<file path="src/rtl/usr_seq_shifter.sv">
// usr_seq_shifter: multi-cycle shift/rotate/load register, one bit per cycle under a three-state FSM
module usr_seq_shifter #(
  parameter int WIDTH = 32,
  parameter int AMT_W = 5
) (
  input  logic             clk,
  input  logic             rst,
  input  logic             start,
  input  logic [2:0]       mode,
  input  logic [AMT_W-1:0] amt,
  input  logic [WIDTH-1:0] load_val,
  input  logic             sin,
  output logic [WIDTH-1:0] dout,
  output logic             sout,
  output logic             busy,
  output logic             done
);
  typedef enum logic [1:0] {IDLE, SHIFT, DONE} state_t;
  localparam logic [2:0] M_LOAD = 3'd0;
  localparam logic [2:0] M_ROL  = 3'd3;
  localparam logic [2:0] M_ROR  = 3'd4;
  localparam logic [2:0] M_ASR  = 3'd5;
  localparam logic [2:0] M_SHL  = 3'd1;
  state_t           state_q, state_d;
  logic [WIDTH-1:0] dout_q, dout_d;
  logic             sout_q, sout_d;
  logic [AMT_W-1:0] cnt_q, cnt_d;
  logic [2:0]       mode_q, mode_d;
  logic             left, fill, is_shift;
  logic [WIDTH-1:0] step;
  assign left     = mode_q == M_SHL || mode_q == M_ROL;
  assign fill     = mode_q == M_ROL ? dout_q[WIDTH-1] :
                    mode_q == M_ROR ? dout_q[0] :
                    mode_q == M_ASR ? dout_q[WIDTH-1] : sin;
  assign step     = left ? {dout_q[WIDTH-2:0], fill} : {fill, dout_q[WIDTH-1:1]};
  assign is_shift = mode != M_LOAD && mode < 3'd6;
  always_comb begin
    state_d = state_q;
    dout_d  = dout_q;
    sout_d  = sout_q;
    cnt_d   = cnt_q;
    mode_d  = mode_q;
    if (state_q == IDLE && start) begin
      dout_d  = mode == M_LOAD ? load_val : dout_q;
      state_d = (is_shift && amt != '0) ? SHIFT : DONE;
      cnt_d   = (is_shift && amt != '0) ? amt : cnt_q;
      mode_d  = (is_shift && amt != '0) ? mode : mode_q;
    end else if (state_q == SHIFT) begin
      dout_d  = step;
      sout_d  = left ? dout_q[WIDTH-1] : dout_q[0];
      cnt_d   = cnt_q - 1'b1;
      state_d = cnt_q == AMT_W'(1) ? DONE : SHIFT;
    end else if (state_q == DONE) begin
      state_d = IDLE;
    end
  end
  always_ff @(posedge clk or negedge rst) begin
    if (!rst) begin
      state_q <= IDLE;
      dout_q  <= '0;
      sout_q  <= 1'b0;
      cnt_q   <= '0;
      mode_q  <= '0;
    end else begin
      state_q <= state_d;
      dout_q  <= dout_d;
      sout_q  <= sout_d;
      cnt_q   <= cnt_d;
      mode_q  <= mode_d;
    end
  end
  assign dout = dout_q;
  assign sout = sout_q;
  assign busy = state_q != IDLE;
  assign done = state_q == DONE;
endmodule

</file>
<file path="config.mk">
export PLATFORM = asap7
export DESIGN_NAME = usr_seq_shifter
export DESIGN_NICKNAME = d
export VERILOG_FILES = /design/src/rtl/usr_seq_shifter.sv
export SDC_FILE = /design/constraint.sdc
export NUM_CORES = 1
export LEC_CHECK = 0
export BUFFER_PORTS_ARGS = -buffer_cell BUFx2_ASAP7_75t_R
export CORE_MARGIN = 1.2
export CORE_UTILIZATION = 30
export CORNER = WC
export CTS_CLUSTER_DIAMETER = 25
export DETAILED_ROUTE_END_ITERATION = 7
export PLACE_DENSITY = 0.48
export SLEW_MARGIN = 20
export SYNTH_ARGS = -nofsm -noshare
export SYNTH_HDL_FRONTEND = slang
export SYNTH_SLANG_ARGS = --single-unit
</file>
<file path="constraint.sdc">
# times in ps, capacitances in fF
create_clock -name clk -period 860 [get_ports clk]
set_clock_uncertainty 20 [all_clocks]
set_input_delay 86 -clock clk [delete_from_list [all_inputs] [get_ports clk]]
set_output_delay 86 -clock clk [all_outputs]
set_load 1 [all_outputs]
</file>
==> results.sh, run 1 <==
export IMPL_crit_path_top_delay_cell="NAND2x1"
export IMPL_hold_class="in2async"
export IMPL_rows=45
export IMPL_powerDensity_nw_per_um2=6260
export IMPL_clkLatencyLatePin_ps=86
export IMPL_clockBufferDepth=2
export IMPL_grt_pass1_wl_um=1730
export IMPL_routedWlPerCell_um=2.07
export IMPL_synth_area_per_cell_sq_um=0.141
export IMPL_placed_cell_area_sq_um=54.7
export IMPL_postCtsSetupRepairBufs=0
export IMPL_slew_violations=0
export IMPL_rsz0062_at_grt="no"
export IMPL_critical_path_top_delay_family="buffers and inverters"
export IMPL_wl_m4_um=83
export IMPL_fillers=778
export IMPL_synth_most_common_cell="DFFASRHQNx1"
export IMPL_dr_wl_m3_um=493
export IMPL_antenna_cells=0
export IMPL_slew_limit_headroom=0.338
export IMPL_drive_above_1_share=0.459
export IMPL_cts_sinks=43
export IMPL_crit_path_end_kind="flip-flop"
export IMPL_leakagePower_nw=507
export IMPL_setup_tns_ps=0
export IMPL_max_stage_delay_ps=138
export IMPL_m2_length_um=479
export IMPL_drv_cap=0
export IMPL_post_route_min_period_ps=583
export IMPL_die_x_um=14.9
export IMPL_grt_pass1_vias=3331
export IMPL_cp_max_fo=34
export IMPL_cts_root_buf="BUFx4"
export IMPL_ys_top_cells_by_area="DFFASRHQNx1 35%, OA31x2 14%, OA211x2 8.2%, AO21x1 7.8%, NAND2x1 7.1%"
export IMPL_netlist_area_sq_um=46.9
export IMPL_r2r_start="mode_q[0]"
export IMPL_drtAntennaViolNets=0
export IMPL_syn_inst=334
export IMPL_vias=3469
export IMPL_fin_area_sq_um=55.5
export IMPL_core_sq_um=151
export IMPL_crit_type="reg2reg"
export IMPL_io_pins=79
export IMPL_drc=0
export IMPL_via_per_inst=6.52
export IMPL_cts_tree="built"
export IMPL_area_growth_synth_to_final_pct=18.3
export IMPL_ctsResizeCount=0
export IMPL_cts_hold_buf=1
export IMPL_fin_crit_sh=0.678
export IMPL_synth_seq_cells=43
export IMPL_max_freq_ghz=1.72
export IMPL_seqCellArea_sq_um=16.3
export IMPL_initial_utilization=0.311
export IMPL_yosys_area_top_type_share=0.347
export IMPL_multi_input_area_sq_um=25.5
export IMPL_ys_flop_type="DFFASRHQNx1"
export IMPL_gp_congestion=0.526
export IMPL_vdd_ir_drop_worst_v=0.00131
export IMPL_startpoint_type="flip-flop"
export IMPL_path_cells="INVx2 -> NAND2x1 -> BUFx2 -> OA211x2 -> OA31x2"
export IMPL_wirelength_um=1100
export IMPL_top_layer="M5"
export IMPL_ys_types=29
export IMPL_status="finished clean"
export IMPL_synthTopCellsByCount="43 x DFFASRHQNx1, 42 x AO21x1, 42 x INVx1, 38 x NAND2x1, 37 x AND2x2"
export IMPL_grt_max_degree=40
export IMPL_h_tree_depth=2
export IMPL_ys_warnings_count=1
export IMPL_hold_violations=0
export IMPL_port_buffers=78
export IMPL_yosysTopAreaCell="DFFASRHQNx1"
export IMPL_async_flop_share=1.00
export IMPL_cts_buffers_inserted=5
export IMPL_seq_area_frac_synth=0.347
export IMPL_cp_required_ps=898
export IMPL_dieArea_sq_um=222
export IMPL_die_h_um=14.9
export IMPL_critPathArrivalTime_ps=621
export IMPL_clk_pin_slew_worst_paths_ps=41
export IMPL_cp_num_buf_inv=2
export IMPL_firstDrtPassIters=3
export IMPL_worstMarginPinSlew_ps=212
export IMPL_grt_overflow_total=0
export IMPL_setup_viol=0
export IMPL_dp_hpwl_um=808
export IMPL_fin_nets=485
export IMPL_crit_start="mode_q[0]"
export IMPL_drt_iter0_markers=50
export IMPL_track_usage=0.0603
==> layer usage <==
| layer | GRT usage | vias to the layer above |
|---|---|---|
| M2 | 0.143 | 1936 |
| M6 | 0 | 0 |
| M5 | 0.0204 | 0 |
| M1 | - | 1320 |
| M3 | 0.111 | 169 |
| M7 | 0 | - |
| M4 | 0.0215 | 44 |
==> path summary, 6_finish.rpt <==
check                      slack (ps)  endpoint  cells after the start
hold / removal                     13  dout[23]                      2
setup reg to reg                  277  dout[17]                      5
hold reg to reg                    84  cnt_q[1]                      1
max in group asynchronous         638  cnt_q[0]                      3
min in group clk                   13  cnt_q[1]                      3
setup / recovery                  277  dout[17]                      5
==> where the power goes <==
| part | leakage, nW | total [W] | switching [W] | internal, W |
|---|---|---|---|---|
| sequential | 116 | 0.000101 | 0.0000201 | 0.0000806 |
| combinational | 380 | 0.000221 | 0.000105 | 0.000115 |
| clock | 11.3 | 0.0000262 | 0.0000163 | 0.00000991 |
==> per-stage QoR <==
step	cells	hold WS [ps]	utilization	total power, W	worst slack [ps]
4_1_cts	532	9.51	0.368	0.000351	276
3_3_place_gp	521	82.8	0.360	0.000319	292
3_5_place_dp	523	83.3	0.363	0.000325	282
2_1_floorplan	376	37.8	-	0.000302	479
5_1_grt	532	7.50	0.368	0.000365	255
6_report	532	12.6	0.368	0.000348	277
==> state kept, by name, indices dropped and copies added, names as in the netlist <==
signal	cells
cnt_q	5
dout	32
mode_q	3
sout	1
state_q	2
==> cell families after synthesis <==
kind of cell / Yosys count / synth area share
AOI/OAI and AO/OA: 123 / 0.355
buffers and inverters: 70 / 0.107
DFF: 43 / 0.347
other: 1 / 0.000932
and+or+nand+nor: 97 / 0.189
==> worst register-to-register path: stages (launching register included) <==
cell	delay [ps]
DFFASRHQNx1	121
INVx2	88
NAND2x1	141
BUFx2	93
OA211x2	57
OA31x2	39
==> cell type report <==
cell class	instances	area share
tap	90	0.0473
tie	43	0.0339
timing repair buffer	86	0.119
clock buffer	6	0.0105
multi-input combinational	220	0.460
sequential	43	0.294
inverter	42	0.0333
clock inverter	2	0.00263
==> placed cells by master, fill, tap and decap left out, types with 7 or more instances in the layout <==
| cell type | count |
|---|---|
| AO21x1 | 42 |
| DFFASRHQNx1 | 43 |
| INVx1 | 41 |
| NAND2x1 | 38 |
| OA31x2 | 31 |
| AND2x2 | 37 |
| TIEHIx1 | 43 |
| BUFx2 | 84 |
| OA211x2 | 33 |
| NOR2x1 | 7 |
No activity file was read; power rests on OpenSTA's default activity.
==> inputs of run 2 (changes only) <==
Clock period 860 ps to 590 ps, I/O delays scaled along.
==> results.sh, run 2 (synthesized netlist as in run 1, its figures left out) <==
export IMPL_status="finished clean"
export IMPL_drc=0
export IMPL_gp_congestion=0.524
export IMPL_m2_length_um=510
export IMPL_worstMarginPinSlew_ps=208
export IMPL_vdd_ir_drop_worst_v=0.00162
export IMPL_cts_buffers_inserted=5
export IMPL_switchingPower_w=0.000208
export IMPL_area_growth_synth_to_final_pct=20.8
export IMPL_die_x_um=14.9
export IMPL_grt_pass1_vias=3452
export IMPL_final_cell_mix="94 x BUFx2, 43 x DFFASRHQNx1, 43 x TIEHIx1, 42 x AO21x1, 41 x INVx1"
export IMPL_hold_violations=0
export IMPL_cts_root_buf="BUFx4"
export IMPL_dp_hpwl_um=798
export IMPL_post_route_min_period_ps=502
export IMPL_die_h_um=14.9
export IMPL_final_util=0.376
export IMPL_h_tree_depth=2
export IMPL_max_freq_ghz=1.99
export IMPL_wirelength_um=1150
export IMPL_cp_max_fo=22
export IMPL_core_sq_um=151
export IMPL_setup_tns_ps=0
export IMPL_track_usage=0.0625
export IMPL_drtAntennaViolNets=0
export IMPL_fin_nets=497
export IMPL_fin_area_sq_um=56.7
export IMPL_startpoint_type="flip-flop"
export IMPL_hp_start="amt[2]"
export IMPL_crit_start="state_q[0]"
export IMPL_rows=45
export IMPL_fin_crit_sh=0.850
export IMPL_routedWlPerCell_um=2.11
export IMPL_io_pins=79
export IMPL_clkLatencyLatePin_ps=86
export IMPL_dr_wl_m3_um=497
export IMPL_slew_limit_headroom=0.349
export IMPL_drt_iter0_markers=97
export IMPL_critPathArrivalTime_ps=544
export IMPL_grt_overflow_total=0
export IMPL_slew_violations=0
export IMPL_drive_above_1_share=0.474
export IMPL_antenna_cells=0
export IMPL_crit_path_end_kind="flip-flop"
export IMPL_reg2reg_slack_ps=88
export IMPL_placed_cell_area_sq_um=54.7
export IMPL_sequentialPowerShare=0.284
export IMPL_dieArea_sq_um=222
export IMPL_port_buffers=78
export IMPL_grt_max_degree=41
export IMPL_setup_viol=0
export IMPL_swShare=0.404
export IMPL_cts_sinks=43
export IMPL_rsz0062_at_grt="no"
export IMPL_power_frac_clock=0.089
export IMPL_clk_pin_slew_worst_paths_ps=37
export IMPL_largest_reg_flops=32
export IMPL_leakagePower_nw=526
export IMPL_initial_utilization=0.311
export IMPL_cts_tree="built"
export IMPL_clockBufferDepth=2
export IMPL_r2r_start="state_q[0]"
export IMPL_vias=3651
export IMPL_crit_type="reg2reg"
export IMPL_wl_m4_um=94
export IMPL_drv_cap=0
export IMPL_fillers=794
export IMPL_via_per_inst=6.71
export IMPL_firstDrtPassIters=4
export IMPL_power_internal_w=0.000306
export IMPL_powerDensity_nw_per_um2=9070
export IMPL_grt_pass1_wl_um=1790
export IMPL_cp_required_ps=632
export IMPL_comb_power_share=0.627
export IMPL_layout_commonest_cell="BUFx2"
export IMPL_hold_class="in2reg"
[run 2: area by class of cell]
class / instances / area (sq um) / area share
clock buffers: 7 / 0.889 / 0.0157
clock inverters: 1 / 0.0729 / 0.00129
inverters: 42 / 1.85 / 0.0327
multi-input cells: 220 / 25.5 / 0.451
flip-flops and latches: 43 / 16.3 / 0.288
well taps: 90 / 2.62 / 0.0463
tie cells: 43 / 1.88 / 0.0332
repair buffers: 98 / 7.52 / 0.133
[run 2: through the flow]
step	setup WS [ps]	total power [W]	std cells	hold slack [ps]
after floorplan	209	0.000439	376	10.8
after global placement	96.1	0.000470	525	79.7
after detailed placement	90.5	0.000471	525	79.0
after CTS	89.0	0.000519	540	3.59
after global routing	75.6	0.000538	544	2.52
final	88.3	0.000514	544	6.90
[run 2: power groups by stage]
stage	clock network [W]	registers (W)	logic, W
floorplan	0	0.000141	0.000298
global placement	0	0.000148	0.000323
detailed placement	0	0.000147	0.000324
CTS	0.0000476	0.000146	0.000326
global route	0.0000494	0.000148	0.000341
finish	0.0000459	0.000146	0.000323
[run 2: final timing paths]
| kind | endpoint | cells past startpoint |
|---|---|---|
| min | cnt_q[2] | 4 |
| max reg2reg | cnt_q[2] | 4 |
| max | cnt_q[2] | 4 |
| max in group asynchronous | dout[18] | 6 |
| min in group asynchronous | dout[23] | 4 |
| min reg2reg | sout | 2 |
[run 2: layer usage]
layer,GRT usage,share of wire,vias up
M2,0.155,0.44,2060
M1,-,-,1344
M4,0.0184,0.082,46
M3,0.110,0.43,201
M5,0.0231,0.040,0
M7,0,0,-
M6,0,0,0
[run 2: what timing repair did]
item	in CTS	in global routing
endpoints found under the hold margin	36	3
hold buffers	7	2
setup buffers	0	0
resized for setup	0	0
[run 2: worst max-delay path, cell delays in order, from the launching register on]
cell and delay [ps]:
DFFASRHQNx1 147, AND3x4 94, AND4x1 120, OR2x2 66, AO21x1 29
